===== src/rtl/game_pkg.sv =====
// Shared types, widths and BCD/clamp helpers for the game countdown timer.
package game_pkg;

  localparam int unsigned COUNT_W     = 7;
  localparam int unsigned BCD_W       = 4;
  localparam int unsigned MAX_SECONDS = 99;

  typedef enum logic [1:0] {
    IDLE,
    RUN,
    PAUSED,
    DONE
  } timer_state_t;

  function automatic logic [COUNT_W-1:0] clamp_load(input logic [COUNT_W-1:0] v,
                                                    input logic [COUNT_W-1:0] max_v);
    return (v > max_v) ? max_v : v;
  endfunction

  function automatic logic [BCD_W-1:0] bcd_tens_of(input logic [COUNT_W-1:0] v);
    return BCD_W'(v / COUNT_W'(10));
  endfunction

  function automatic logic [BCD_W-1:0] bcd_units_of(input logic [COUNT_W-1:0] v);
    return BCD_W'(v % COUNT_W'(10));
  endfunction

endpackage


===== src/rtl/edge_sync.sv =====
// Two-flop synchronizer for an asynchronous level plus a registered
// single-cycle rising-edge pulse.
module edge_sync (
  input  logic clk_in,
  input  logic rst,
  input  logic async_in,
  output logic rise_pulse
);

  logic s1_q;
  logic s2_q;
  logic s3_q;
  logic rise_q;

  // s1/s2 resolve metastability; s3 holds the previous synchronized level.
  always_ff @(posedge clk_in) begin
    if (rst) begin
      s1_q   <= 1'b0;
      s2_q   <= 1'b0;
      s3_q   <= 1'b0;
      rise_q <= 1'b0;
    end else begin
      s1_q   <= async_in;
      s2_q   <= s1_q;
      s3_q   <= s2_q;
      rise_q <= s2_q & ~s3_q;
    end
  end

  assign rise_pulse = rise_q;

endmodule


===== src/rtl/game_timer.sv =====
// Seconds countdown driven by synchronized slow_clk rising edges, with
// start/pause/expiry control and BCD digits. Define GAME_TIMER_AUTO_RELOAD_EN
// to reload the latched start value on expiry instead of stopping.
module game_timer #(
  parameter int unsigned MAX_COUNT      = 99,
  parameter int unsigned TICKS_PER_STEP = 1
) (
  input  logic       clk_in,
  input  logic       rst,
  input  logic       slow_clk,
  input  logic       start,
  input  logic       pause,
  input  logic [6:0] load_val,
  output logic [6:0] count,
  output logic [3:0] bcd_tens,
  output logic [3:0] bcd_units,
  output logic       running,
  output logic       expired,
  output logic       tick
);

  import game_pkg::*;

  localparam int unsigned PRESC_W = (TICKS_PER_STEP > 1) ? $clog2(TICKS_PER_STEP) : 1;
  localparam logic [PRESC_W-1:0] PRESC_LAST = PRESC_W'(TICKS_PER_STEP - 1);
  localparam logic [COUNT_W-1:0] LOAD_MAX =
    COUNT_W'((MAX_COUNT > MAX_SECONDS) ? MAX_SECONDS : MAX_COUNT);

  timer_state_t       state_q;
  logic [COUNT_W-1:0] count_q;
  logic [PRESC_W-1:0] presc_q;
  logic               running_q;
  logic               expired_q;
  logic               tick_w;
  logic [COUNT_W-1:0] load_clamped;
  logic               step_due;
`ifdef GAME_TIMER_AUTO_RELOAD_EN
  logic [COUNT_W-1:0] reload_q;
`endif

  edge_sync u_slow_sync (
    .clk_in     (clk_in),
    .rst        (rst),
    .async_in   (slow_clk),
    .rise_pulse (tick_w)
  );

  assign load_clamped = clamp_load(load_val, LOAD_MAX);
  assign step_due     = (presc_q == PRESC_LAST);

  // Priority: rst > start > pause > tick; a tick coincident with start is dropped.
  always_ff @(posedge clk_in) begin
    if (rst) begin
      state_q   <= IDLE;
      count_q   <= '0;
      presc_q   <= '0;
      running_q <= 1'b0;
      expired_q <= 1'b0;
`ifdef GAME_TIMER_AUTO_RELOAD_EN
      reload_q  <= '0;
`endif
    end else begin
      expired_q <= 1'b0;
      if (start) begin
        presc_q <= '0;
`ifdef GAME_TIMER_AUTO_RELOAD_EN
        reload_q <= load_clamped;
`endif
        if (load_clamped == '0) begin
          state_q   <= DONE;
          count_q   <= '0;
          running_q <= 1'b0;
          expired_q <= 1'b1;
        end else begin
          state_q   <= RUN;
          count_q   <= load_clamped;
          running_q <= 1'b1;
        end
      end else begin
        unique case (state_q)
          RUN: begin
            if (pause) begin
              state_q   <= PAUSED;
              running_q <= 1'b0;
            end else if (tick_w) begin
              if (step_due) begin
                presc_q <= '0;
                if (count_q == COUNT_W'(1)) begin
                  expired_q <= 1'b1;
`ifdef GAME_TIMER_AUTO_RELOAD_EN
                  if (reload_q != '0) begin
                    count_q <= reload_q;
                  end else begin
                    count_q   <= '0;
                    state_q   <= DONE;
                    running_q <= 1'b0;
                  end
`else
                  count_q   <= '0;
                  state_q   <= DONE;
                  running_q <= 1'b0;
`endif
                end else begin
                  count_q <= count_q - COUNT_W'(1);
                end
              end else begin
                presc_q <= presc_q + PRESC_W'(1);
              end
            end
          end
          PAUSED: begin
            if (!pause) begin
              state_q   <= RUN;
              running_q <= 1'b1;
            end
          end
          default: begin
          end
        endcase
      end
    end
  end

  assign count     = count_q;
  assign bcd_tens  = bcd_tens_of(count_q);
  assign bcd_units = bcd_units_of(count_q);
  assign running   = running_q;
  assign expired   = expired_q;
  assign tick      = tick_w;

endmodule


===== config.mk =====
export PLATFORM = ihp-sg13g2
export DESIGN_NAME = game_timer
export DESIGN_NICKNAME = d
export VERILOG_FILES = /design/src/rtl/game_pkg.sv /design/src/rtl/edge_sync.sv /design/src/rtl/game_timer.sv
export SDC_FILE = /design/constraint.sdc
export NUM_CORES = 1
export LEC_CHECK = 0
export BUFFER_PORTS_ARGS = -buffer_cell sg13g2_buf_1
export CORE_MARGIN = 24
export CORE_UTILIZATION = 52
export CTS_CLUSTER_DIAMETER = 40
export DETAILED_ROUTE_END_ITERATION = 12
export PLACE_DENSITY = 0.78
export SYNTH_ARGS = -nofsm -noshare
export SYNTH_HDL_FRONTEND = slang
export SYNTH_SLANG_ARGS = --single-unit

===== constraint.sdc =====
create_clock -name clk_in -period 1.1 [get_ports clk_in]
set_input_delay 0.22 -clock clk_in [delete_from_list [all_inputs] [get_ports clk_in]]
set_output_delay 0.22 -clock clk_in [all_outputs]
set_load 0.05 [all_outputs]

# Yosys cells after proc, flatten, opt, wreduce, memory -nomap -nowiden
# Index checks and enable logic that the tools add are counted.
totals:
  output_inout_bits: 18
  in_bits: 12
  ff_bits: 16
op_classes:
  reduce_logical: 8
  order_cmp: 1
  mux: 32
  eq_ne: 9
  n_div: 2
  bitwise_logic: 3
  add_sub_neg: 2
op_table:
  columns: ["cell", "n"]
  rows:
  - ["$mux W7", 8]
  - ["$mux W1", 15]
  - ["$mux W2", 7]
  - ["$ne A4 B4 Y1 const B", 2]
  - ["$div A7 B4 Y7 const B", 1]
  - ["$eq A7 B1 Y1 const B", 1]
  - ["$gt A7 B7 Y1 const B", 1]
  - ["$logic_not A7 Y1", 1]
  - ["$mod A7 B4 Y7 const B", 1]
  - ["$sub A7 B1 Y7 const B", 1]
  - ["$reduce_and A5 Y1", 1]
  - ["$ne A2 B2 Y1 const B", 2]
  - ["$ne A4 B3 Y1 const B", 1]
  - ["$pmux W2 S2", 1]
  - ["$reduce_and A4 Y1", 1]
  - ["$reduce_bool A2 Y1", 2]
  - ["$ne A3 B3 Y1 const B", 1]
  - ["$reduce_and A3 Y1", 1]
  - ["$reduce_bool A3 Y1", 1]
  - ["$eq A2 B1 Y1 const B", 1]
  - ["$eq A2 B2 Y1 const B", 1]
  - ["$not A1 Y1", 2]
  - ["$pmux W1 S2", 1]
  - ["$reduce_or A2 Y1", 1]
  - ["2 further kinds", 2]

# Longest topological paths before layout
# Gate-level depths: netlist of the first run.
depth:
  depth_word: 7
  depth_mapped: 7
  depth_no_buf: 5

# By module
# A second synthesis of the first run with hierarchy kept.
unflattened:
  hier_cells: 176
  hier_area_um2: 2309.6
modules_own_cells:
  columns: ["module", "cells_each", "instances", "area_each_um2"]
  rows:
  - ["game_timer", 167, 1, 2066.5]
  - ["edge_sync", 9, 1, 243.1]

# Worst setup path after synthesis of the first run
# OpenSTA, ideal clock, no wires.
synth_path:
  kind: "reg2out"
  from: "register count_q[5] (netlist: count[5])"
  to: "output bcd_units[1]"
  path_stages_with_launch: 7
  path_slack_ns: -0.386
  arrival_ns: 1.266
  cell_sequence: "dfrbpq_1 -> buf_4 -> nand2_1 -> nor2_1 -> a21o_1 -> a221oi_1 -> a22oi_1"
synth_between:
  elab_chain_len: 1
synth_rtl:
  columns: ["item", "line", "source"]
  rows:
  - ["from (decl)", "game_timer.sv:30", "logic [COUNT_W-1:0] count_q;"]
  - ["from (signal assigned)", "game_timer.sv:76", "count_q <= load_clamped;"]
  - ["from (signal assigned)", "game_timer.sv:104", "count_q <= count_q - COUNT_W'(1);"]
  - ["$mod A7 B4 Y7", "game_pkg.sv:25", "return BCD_W'(v % COUNT_W'(10));"]
  - ["to (decl)", "game_timer.sv:16", "output logic [3:0] bcd_units,"]
# No other way between the ends.

# Worst setup path in the final report of the first run
layout_path:
  from: "register count_q[1] (netlist: count[1])"
  to: "output bcd_tens[0]"
layout_between:
  elab_chain_len: 1
layout_rtl:
  columns: ["item", "line", "source"]
  rows:
  - ["$div A7 B4 Y7", "game_pkg.sv:21", "return BCD_W'(v / COUNT_W'(10));"]
  - ["to (decl)", "game_timer.sv:15", "output logic [3:0] bcd_tens,"]
# No other way between the ends.

==> results of run 1 <==
## cell type report
class | count | area (um2)
Multi-Input combinational cell | 136 | 1430
Fill cell | 179 | 1010
Timing Repair Buffer | 82 | 876
Sequential cell | 15 | 746
Tie cell | 15 | 109
Clock buffer | 7 | 59.9
Inverter | 7 | 52.6
Clock inverter | 1 | 5.44
## critical path, cell delays in order (launching register included)
cell	delay, ns
dfrbpq_2	0.23
buf_2	0.09
or2_1	0.12
o21ai_1	0.12
o21ai_1	0.07
a21oi_1	0.10
o21ai_1	0.10
buf_8	0.11
## cells in the mapped netlist
cell type  count  area (um2)
buf_1          6        43.5
nand2_1       14         102
a221oi_1       7         102
buf_4          3        43.5
nor2_1        18         131
dfrbpq_1      15         735
buf_8          2        47.2
and2_1         5        45.4
inv_1          7        38.1
nand2b_1       4        36.3
or2_1          3        27.2
xnor2_1        4        58.1
tiehi          1        7.26
mux2_1         3        54.4
a21o_1         4        50.8
nand4_1        1        10.9
nor4_2         1        21.8
a22oi_1        5        54.2
a21oi_1       14         127
o21ai_1       18         163
nor2b_2        2        25.4
xor2_1         3        43.5
nor2b_1        6        54.4
nor2_2         2        21.8
buf_2          6        54.4
nand3b_1       4        50.8
nor4_1         3        32.7
nand3_1        4        36.3
and3_1         1        12.7
nor3_1        10        90.7
## metrics by stage
| step | instances | power, mW |
|---|---|---|
| 3_5_place_dp | 243 | 1.27 |
| 2_1_floorplan | 190 | 1.12 |
| 3_3_place_gp | 243 | 1.26 |
| 5_1_grt | 263 | 1.64 |
| 4_1_cts | 257 | 1.54 |
| 6_report | 263 | 1.56 |
## state kept, by name, summed over array words and instances, names as in the netlist
| signal | cells |
|---|---|
| count | 7 |
| expired | 1 |
| running | 1 |
| state_q | 2 |
| u_slow_sync.rise_pulse | 1 |
| u_slow_sync.s1_q | 1 |
| u_slow_sync.s2_q | 1 |
| u_slow_sync.s3_q | 1 |
## cells by family after synthesis
| group | synth area share, % |
|---|---|
| simple gates | 30.1 |
| compound gates | 21.4 |
| buf+inv | 9.77 |
| flops | 31.7 |
| xor+xnor | 4.38 |
| mux | 2.35 |
| other cells | 0.313 |
## metal layers
metal   share of wire (%)  up-vias  routed length [um]  GRT usage [%]
Metal1                  -      781                   -              -
Metal4                9.1        2                 546          0.223
Metal2                 56      690                3340           18.6
Metal3                 35       93                2080           7.51
Metal5               0.35        -                  21              0
## how the worst max path moves through the flow
| stage | from | end | slack (ns) | cells after the start |
|---|---|---|---|---|
| after detailed placement | count[5] | bcd_units[1] | -0.06 | 6 |
| after global placement | count[5] | bcd_units[1] | 0.004 | 6 |
| after global routing | count[1] | bcd_tens[0] | -0.34 | 7 |
| after CTS | count[5] | bcd_units[1] | -0.22 | 6 |
| after floorplan | count[1] | bcd_units[1] | -0.22 | 6 |
| final | count[1] | bcd_tens[0] | -0.24 | 7 |
## power by group through the flow
stage | Combinational (mW) | Clock (mW) | Sequential, mW
floorplan | 0.297 | 0 | 0.827
global placement | 0.455 | 0 | 0.801
detailed placement | 0.471 | 0 | 0.802
CTS | 0.496 | 0.247 | 0.793
global route | 0.567 | 0.277 | 0.796
finish | 0.528 | 0.242 | 0.795
## timing repair
action / 4_1_cts / 5_1_grt
endpoints found under the hold margin: 0 / 0
setup buffers: 6 / 6
setup endpoints to repair: 9 / 16
resized for setup: 15 / 17
pin swaps: 17 / 17
==> qor.csv, run 1 <==
stage;metric;value;unit
outcome;status;finished with violations;
outcome;failing checks;setup timing;
synthesis;Yosys warnings;1;
critical_path;Worst Setup End Kind;primary output;
power;Peak supply drop;9390;uV
routing;Pre-Repair DR Iteration Count;4;
timing;final worst setup slack;-0.243;ns
grt;antenna violations before repair;0;
power;Leak;92.0;nW
timing;maximum clock frequency;0.744;GHz
timing;max-slew violations;0;
critical_path;capturing point of the worst reg2reg path;state_q[1];
layout;commonest non-fill, non-tap cell in the layout;buf_1;
grt;first-pass GRT wire length;8960;um
layout;final core occ;76.4;%
layout;Final nets;274;
floorplan;initial core utilization;54.1;%
critical_path;Startpoint Class;flip-flop;
timing;Slew @ Worst Pin;0.233;ns
timing;RSZ-0062 raised after global routing;yes;
synthesis;sequential element share of the synthesized area;31.7;%
timing;Relative slew margins;90.7;%
routing;via/cell ratio;5.95;
routing;routed vias;1566;
floorplan;die area;0.0132;mm2
timing;endpoints failing setup;12;
placed_design;Post-Place Setup Slack;-0.0562;ns
timing;final setup skew;0.00515;ns
grt;largest net degree at the start of global routing;9;
power;pwr/cell area;478;mW/mm2
layout;commonest non-fill, non-tap cells in the layout;buf_1 (55), o21ai_1 (18), buf_2 (17);
placed_design;count of buffers from port buffering;29;
power;combinational power share;33.8;%
routing;antenna viol nets, final;0;
timing;max-fanout violation count;0;
timing;Sum Neg Setup Slack;-1.52;ns
power;sequential share of power;50.8;%
layout;Area growth, synth to finish;41.1;%
power;Net Switching;447;uW
power;Internal;1.12;mW
critical_path;critical path data required time;0.88;ns
synthesis;Synth Register Bits;15;
critical_path;FF-to-FF path depth;8;
synthesis;Netlist Area Pre-Place;0.00232;mm2
routing;drc violations;0;
critical_path;crit path DAT;1.12;ns
timing;Tmin final;1.34;ns
timing;Fin. Hold Viols;0;
clock_tree;Skew-Pair Late Insertion Delay;0.18;ns
floorplan;core area;0.00429;mm2
clock_tree;H-Tree Level Count;2;
synthesis;Synth cell types;30;
min_path;worst hold start;slow_clk;
routing;Starting DRT DRC Count;151;
timing;fin crit share;122;%
floorplan;Die Y-Extent;115;um
grt;GRT overflow;0;
min_path;HP Class;primary input to flip-flop;
routing;drt total wl;5990;um
placed_design;routability congestion estimate;0.522;
synthesis;Post-Syn Instances;176;
clock_tree;CTS Buffer Depth;2;
clock_tree;root buf cell;buf_2;
critical_path;R2R Setup Slk;-0.11;ns
placed_design;DP HPWL;4470;um
clock_tree;Reg clk slew, reported paths;0.05;ns
power;Clock power frac;15.4;%
layout;share of cells above drive strength 1;23.2;%
critical_path;RR Startpoint;count[1];
clock_tree;hold_buf cts;0;
power;switching part of the total;28.6;%
timing;WHS;0.176;ns
floorplan;I/O pin total;30;
flow_run;max-cap violation count;0;
floorplan;Row Count;17;
grt;vias in the first global route;1460;
grt;GRT Total Usage;6.22;%
clock_tree;TritonCTS buffer count;5;
floorplan;chip width;115;um
floorplan;Tap Count;0;
layout;# diodes;0;
synthesis;syn avg cell area;13.2;um2
clock_tree;CTS tree;done;
layout;post-route cell area;0.00327;mm2
critical_path;critical path peak fanout;5;
routing;drt wl/cell;22.8;um
min_path;hold path depth;2;
placed_design;area post-placement;0.00294;mm2
clock_tree;TritonCTS Sinks;15;
min_path;worst hold endpoint;u_slow_sync.s1_q;
critical_path;Crit Path Class;flip-flop to primary output;
Power figures use the tool's default switching activity.
==> inputs of run 2 (changes only) <==
--- a/config.mk
+++ b/config.mk
@@ -13,4 +13,5 @@
 export PLACE_DENSITY = 0.78
 export SYNTH_ARGS = -nofsm -noshare
 export SYNTH_HDL_FRONTEND = slang
+export SYNTH_HIERARCHICAL = 1
 export SYNTH_SLANG_ARGS = --single-unit
==> qor.csv, run 2 <==
stage;metric;value;unit;change
critical_path;crit path DAT;1.17;ns;was 1.12 ns
grt;GRT overflow;0;;unchanged
critical_path;R2R Setup Slk;-0.08;ns;was -0.11 ns
synthesis;top cells by count, synth;dfrbpq_1 (15), nor2_1 (15), nor3_1 (14);;was nor2_1 (18), o21ai_1 (18), dfrbpq_1 (15)
placed_design;routability congestion estimate;0.520;;was 0.522
routing;routed vias;1593;;was 1,566
synthesis;top_reg_cell synth;dfrbpq_1;;unchanged
flow_run;max-cap violation count;0;;unchanged
layout;Area growth, synth to finish;43.8;%;was 41.1%
grt;largest net degree at the start of global routing;9;;unchanged
synthesis;sequential element share of the synthesized area;31.8;%;was 31.7%
layout;share of cells above drive strength 1;22.8;%;was 23.2%
layout;Final nets;283;;was 274
timing;final worst setup slack;-0.290;ns;was -0.243 ns
layout;Largest register FFs;7;;unchanged
floorplan;I/O pin total;30;;unchanged
synthesis;Netlist Area Pre-Place;0.00231;mm2;was 0.00232 mm2
timing;Fin. Hold Viols;0;;unchanged
critical_path;FF-to-FF path depth;7;;was 8
synthesis;Synth top area share;31.8;%;was 31.7%
clock_tree;TritonCTS Sinks;15;;unchanged
layout;final core occ;82.9;%;was 76.4%
routing;drt wl/cell;22.0;um;was 22.8 um
grt;first-pass GRT wire length;9340;um;was 8960 um
critical_path;Crit Path Class;flip-flop to primary output;;unchanged
clock_tree;root buf cell;buf_2;;unchanged
critical_path;critical path data required time;0.88;ns;about the same
routing;Pre-Repair DR Iteration Count;4;;unchanged
timing;Slew @ Worst Pin;0.232;ns;was 0.233 ns
synthesis;Synth area leader;dfrbpq_1;;unchanged
floorplan;die area;0.0131;mm2;was 0.0132 mm2
synthesis;syn avg cell area;13.1;um2;was 13.2 um2
timing;maximum clock frequency;0.719;GHz;was 0.744 GHz
floorplan;chip width;115;um;about the same
routing;drc violations;0;;unchanged
critical_path;critical path peak fanout;7;;was 5
timing;Sum Neg Setup Slack;-1.72;ns;was -1.52 ns
grt;Metal3 Resource Use GR;8.47;%;was 7.51%
critical_path;Startpoint Class;flip-flop;;unchanged
layout;# diodes;0;;unchanged
layout;commonest non-fill, non-tap cell in the layout;buf_1;;unchanged
timing;Tmin final;1.39;ns;was 1.34 ns
clock_tree;H-Tree Level Count;2;;unchanged
grt;vias in the first global route;1546;;was 1,460
timing;max-fanout violation count;0;;unchanged
timing;final setup skew;0.0132;ns;was 0.00515 ns
clock_tree;Skew-Pair Late Insertion Delay;0.19;ns;was 0.18 ns
power;Peak supply drop;6420;uV;was 9390 uV
synthesis;dominant cells by area after synthesis;dfrbpq_1 (32%), nor3_1 (5.5%), a21oi_1 (5.1%);;was dfrbpq_1 (32%), o21ai_1 (7.0%), nor2_1 (5.6%)
layout;commonest non-fill, non-tap cells in the layout;buf_1 (65), buf_2 (16), tiehi (15), o21ai_1 (13), nor3_1 (12);;was buf_1 (55), o21ai_1 (18), buf_2 (17)
power;pwr/cell area;471;mW/mm2;was 478 mW/mm2
floorplan;initial core utilization;57.7;%;was 54.1%
placed_design;count of buffers from port buffering;29;;unchanged
routing;Starting DRT DRC Count;140;;was 151
floorplan;Die Y-Extent;115;um;about the same
outcome;status;finished with violations;;unchanged
min_path;worst hold start;slow_clk;;unchanged
clock_tree;hold_buf cts;0;;unchanged
grt;grt peak-use layer;Metal2;;unchanged
synthesis;Yosys warnings;4;;was 1
floorplan;Row Count;16;;was 17
synthesis;Synth cell types;31;;was 30
critical_path;capturing point of the worst reg2reg path;count[6];;was state_q[1]
routing;via/cell ratio;5.86;;was 5.95
min_path;hold path depth;2;;unchanged
placed_design;Post-Place Setup Slack;-0.0590;ns;was -0.0562 ns
timing;endpoints failing setup;12;;unchanged
clock_tree;CTS Buffer Depth;2;;unchanged
clock_tree;CTS tree;done;;unchanged
timing;fin crit share;126;%;was 122%
timing;Relative slew margins;90.7;%;about the same
grt;GRT Total Usage;6.38;%;was 6.22%
critical_path;Worst Setup End Kind;primary output;;unchanged
grt;GRT Metal2 Usage;18.1;%;was 18.6%
timing;max-slew violations;0;;unchanged
min_path;worst hold endpoint;u_slow_sync/s1_q;;was u_slow_sync.s1_q
outcome;failing checks;setup timing;;unchanged
critical_path;RR Startpoint;count[2];;was count[1]
placed_design;DP HPWL;4580;um;was 4470 um
min_path;HP Class;primary input to flip-flop;;unchanged
routing;drt total wl;6000;um;was 5990 um
grt;Metal4 Usage GRT;0.148;%;was 0.223%
timing;RSZ-0062 raised after global routing;yes;;unchanged
routing;antenna viol nets, final;0;;unchanged
grt;antenna violations before repair;0;;unchanged
power;Power, Total;1.57;mW;was 1.56 mW
synthesis;Post-Syn Instances;176;;unchanged
power;Leak;69.9;nW;was 92.0 nW
clock_tree;TritonCTS buffer count;5;;unchanged
clock_tree;Reg clk slew, reported paths;0.05;ns;about the same
floorplan;Tap Count;0;;unchanged
floorplan;core area;0.00401;mm2;was 0.00429 mm2
timing;WHS;0.178;ns;was 0.176 ns
synthesis;Synth Register Bits;15;;unchanged
==> run 2: changes by cell type after synthesis, moves of 3 or more <==
cell,delta
nand2_1,-3
nor3_1,+4
nor2b_1,+4
or2_1,+4
buf_4,-3
inv_1,-3
nor2_1,-3
or3_1,+4
nand2b_1,+5
o21ai_1,-5
and2_1,+4
==> run 2: metal layers <==
layer	vias up	routed length (um)
Metal3	71	2360
Metal2	722	3290
Metal5	-	0
Metal4	0	350
Metal1	800	-
==> run 2: area by class of cell <==
| cell class | instances | area (um2) |
|---|---|---|
| clock buffer | 7 | 59.9 |
| clock inverter | 1 | 5.44 |
| fill | 157 | 684 |
| inverter | 4 | 23.6 |
| multi-input combinational | 142 | 1520 |
| sequential | 15 | 746 |
| tie | 15 | 109 |
| timing repair buffer | 88 | 860 |
==> run 2: worst max-delay path: stages (launching register included) <==
cell and delay (ns):
dfrbpq_2 0.22, buf_1 0.09, nor2b_1 0.09, nand2_1 0.14, nor2_2 0.11, nor3_1 0.07, o21ai_1 0.14, buf_8 0.13
==> run 2: report_power, final <==
| part | internal (mW) | total (mW) | switching, mW |
|---|---|---|---|
| registers | 0.770 | 0.793 | 0.0230 |
| clock network | 0.113 | 0.249 | 0.136 |
| logic | 0.235 | 0.525 | 0.290 |
| total | 1.12 | 1.57 | 0.449 |
==> run 2: kinds of logic after synthesis <==
group / synth area share (%)
buf+inv: 6.13
other cells: 0.628
mux: 3.14
xor+xnor: 3.77
simple gates: 37.5
compound gates: 17.0
flops: 31.8
==> run 2: worst max path at each step <==
stage | start | end | slack (ns) | depth (start not counted)
detailed placement | count[2] | bcd_units[2] | -0.06 | 7
global placement | count[2] | bcd_units[2] | -0.01 | 7
CTS | count[2] | bcd_units[2] | -0.26 | 7
floorplan | count[2] | bcd_units[2] | -0.24 | 6
finish | count[1] | bcd_units[2] | -0.29 | 7
global route | count[1] | bcd_units[2] | -0.41 | 7
==> run 2: through the flow <==
| stage | instances | cell area (um2) |
|---|---|---|
| 5_1_grt | 272 | 3320 |
| 2_1_floorplan | 189 | 2490 |
| 6_report | 272 | 3320 |
| 4_1_cts | 266 | 3170 |
| 3_5_place_dp | 252 | 3020 |
| 3_3_place_gp | 252 | 3020 |
==> run 2: timing repair <==
| item | in CTS | in global routing |
|---|---|---|
| cloned | 0 | 0 |
| pin swaps | 5 | 16 |
| setup endpoints to repair | 11 | 16 |
| hold endpoints to repair | 0 | 0 |
| setup buffers | 6 | 6 |
| gates resized for setup | 9 | 21 |
==> inputs of run 3 (changes only) <==
==> constraint.sdc (replaced) <==
create_clock -name clk_in -period 1.7 [get_ports clk_in]
set_input_delay 0.34 -clock clk_in [delete_from_list [all_inputs] [get_ports clk_in]]
set_output_delay 0.34 -clock clk_in [all_outputs]
set_load 0.05 [all_outputs]
==> qor.csv, run 3 (same netlist as run 2, synthesis figures left out) <==
stage;metric;value;unit;change
outcome;status;complete, no violations;;was finished with violations
timing;endpoints failing setup;0;;was 12
clock_tree;TritonCTS Sinks;15;;unchanged
routing;WL Metal4;556;um;was 350 um
timing;Fin. Hold Viols;0;;unchanged
routing;antenna viol nets, final;0;;unchanged
min_path;worst hold start;u_slow_sync/s3_q;;was slow_clk
grt;GRT overflow;0;;unchanged
clock_tree;Skew-Pair Late Insertion Delay;0.19;ns;about the same
grt;largest net degree at the start of global routing;9;;unchanged
floorplan;Row Count;16;;unchanged
layout;post-route cell area;0.00275;mm2;was 0.00332 mm2
timing;fin crit share;93.2;%;
floorplan;chip width;115;um;unchanged
critical_path;capturing point of the worst reg2reg path;count[5];;was count[6]
placed_design;placed cell count;224;;was 252
timing;maximum clock frequency;0.631;GHz;
clock_tree;Reg clk slew, reported paths;0.05;ns;about the same
routing;Routed Metal2 length;2600;um;was 3290 um
power;pwr/cell area;332;mW/mm2;was 471 mW/mm2
grt;GRT Total Usage;5.77;%;was 6.38%
floorplan;die area;0.0131;mm2;unchanged
routing;Pre-Repair DR Iteration Count;4;;unchanged
layout;share of cells above drive strength 1;8.70;%;was 22.8%
layout;Area growth, synth to finish;19.0;%;was 43.8%
critical_path;crit path DAT;1.25;ns;was 1.17 ns
routing;routed vias;1405;;was 1,593
flow_run;max-cap violation count;0;;unchanged
clock_tree;CTS Buffer Depth;2;;unchanged
floorplan;initial core utilization;57.7;%;unchanged
critical_path;R2R Setup Slk;0.44;ns;was -0.08 ns
layout;commonest non-fill, non-tap cell in the layout;buf_1;;unchanged
critical_path;critical path peak fanout;6;;was 7
grt;antenna violations before repair;0;;unchanged
min_path;hold path depth;1;;was 2
routing;Routed Metal3 length;1890;um;was 2360 um
grt;first-pass GRT wire length;8160;um;was 9340 um
placed_design;routability congestion estimate;0.503;;was 0.520
critical_path;FF-to-FF path depth;6;;was 7
timing;max-fanout violation count;0;;unchanged
layout;# diodes;0;;unchanged
critical_path;RR Startpoint;count[2];;unchanged
timing;Slew @ Worst Pin;0.310;ns;was 0.232 ns
power;Peak supply drop;2820;uV;was 6420 uV
critical_path;crit path cell chain;buf_1 > nor2_1 > and2_1 > a21o_1 > a221oi_1 > o21ai_1 > buf_8;;was buf_1 > nor2b_1 > nand2_1 > nor2_2 > nor3_1 > o21ai_1 > buf_8
routing;via/cell ratio;6.11;;was 5.86
placed_design;count of buffers from port buffering;29;;unchanged
critical_path;CP max-delay cell;dfrbpq_1;;was dfrbpq_2
min_path;HP Class;flip-flop to flip-flop;;was primary input to flip-flop
timing;RSZ-0062 raised after global routing;no;;was yes
min_path;worst hold endpoint;u_slow_sync/rise_pulse;;was u_slow_sync/s1_q
timing;WHS;0.243;ns;was 0.178 ns
placed_design;Post-Place Setup Slack;0.255;ns;was -0.0590 ns
layout;commonest non-fill, non-tap cells in the layout;buf_1 (39), nor2_1 (15), tiehi (15), nor3_1 (14), dfrbpq_1 (14);;was buf_1 (65), buf_2 (16), tiehi (15), o21ai_1 (13), nor3_1 (12)
clock_tree;root buf cell;buf_2;;unchanged
timing;Relative slew margins;87.7;%;was 90.7%
floorplan;Die Y-Extent;115;um;unchanged
critical_path;Startpoint Class;flip-flop;;unchanged
timing;Tmin final;1.59;ns;
floorplan;core area;0.00401;mm2;unchanged
floorplan;I/O pin total;30;;unchanged
floorplan;Tap Count;0;;unchanged
layout;Largest register FFs;7;;unchanged
critical_path;critical path data required time;1.36;ns;was 0.88 ns
routing;drt total wl;5040;um;was 6000 um
clock_tree;TritonCTS buffer count;5;;unchanged
timing;max-slew violations;0;;unchanged
critical_path;Worst Setup End Kind;primary output;;unchanged
timing;final worst setup slack;0.115;ns;was -0.290 ns
timing;Sum Neg Setup Slack;0;ns;was -1.72 ns
timing;final setup skew;0.00776;ns;was 0.0132 ns
placed_design;area post-placement;0.00268;mm2;was 0.00302 mm2
routing;Starting DRT DRC Count;132;;was 140
critical_path;Crit Path Class;flip-flop to primary output;;unchanged
grt;vias in the first global route;1348;;was 1,546
critical_path;Crit path largest cell delay;0.22;ns;about the same
clock_tree;H-Tree Level Count;2;;unchanged
clock_tree;CTS tree;done;;unchanged
routing;drt wl/cell;21.9;um;was 22.0 um
layout;Final nets;243;;was 283
layout;Non-Filler Instances;230;;was 272
power;Leak;88.6;nW;was 69.9 nW
routing;drc violations;0;;unchanged
placed_design;DP HPWL;4160;um;was 4580 um
-- run 3: worst max path at each step --
stage / end / cells after the start / startpoint
global placement: bcd_units[2] / 7 / count[3]
global route: bcd_tens[2] / 7 / count[6]
floorplan: bcd_units[1] / 5 / count[5]
finish: bcd_units[1] / 7 / count[5]
CTS: bcd_units[2] / 7 / count[3]
detailed placement: bcd_units[2] / 7 / count[3]
-- run 3: what timing repair did --
| action | in CTS | in global routing |
|---|---|---|
| resized for setup | 0 | 7 |
| hold buffers | 0 | 0 |
| setup buffers | 0 | 0 |
| setup endpoints to repair | 0 | 5 |
-- run 3: per-stage QoR --
step	total power, mW	util [%]
3_5_place_dp	0.778	67.0
3_3_place_gp	0.772	67.0
5_1_grt	0.961	68.6
2_1_floorplan	0.700	-
6_report	0.914	68.6
4_1_cts	0.917	68.3
-- run 3: metal layers --
metal   GRT usage [%]  vias up  part of all wire (%)
Metal4          0.480        0                    11
Metal3           7.54       82                    38
Metal2           16.2      612                    51
Metal5              0        -                     0
Metal1              -      711                     -
-- run 3: area by class of cell --
class / instances / area, um2
clock buffer: 5 / 45.4
sequential: 15 / 737
fill: 217 / 1260
tie: 15 / 109
clock inverter: 1 / 5.44
inverter: 4 / 21.8
multi-input combinational: 142 / 1420
timing repair buffer: 48 / 408
-- run 3: critical path, delay by kind of cell (launching register included) --
kind / cells / cell delay, ns
AOI/OAI and AO/OA: 3 / 0.37
buffers and inverters: 2 / 0.27
DFF: 1 / 0.22
and+or+nand+nor: 2 / 0.21
-- run 3: power by group --
part | internal (mW) | switching, mW
Clock | 0.0597 | 0.0786
Sequential | 0.496 | 0.0136
Combinational | 0.102 | 0.163
Total | 0.658 | 0.255
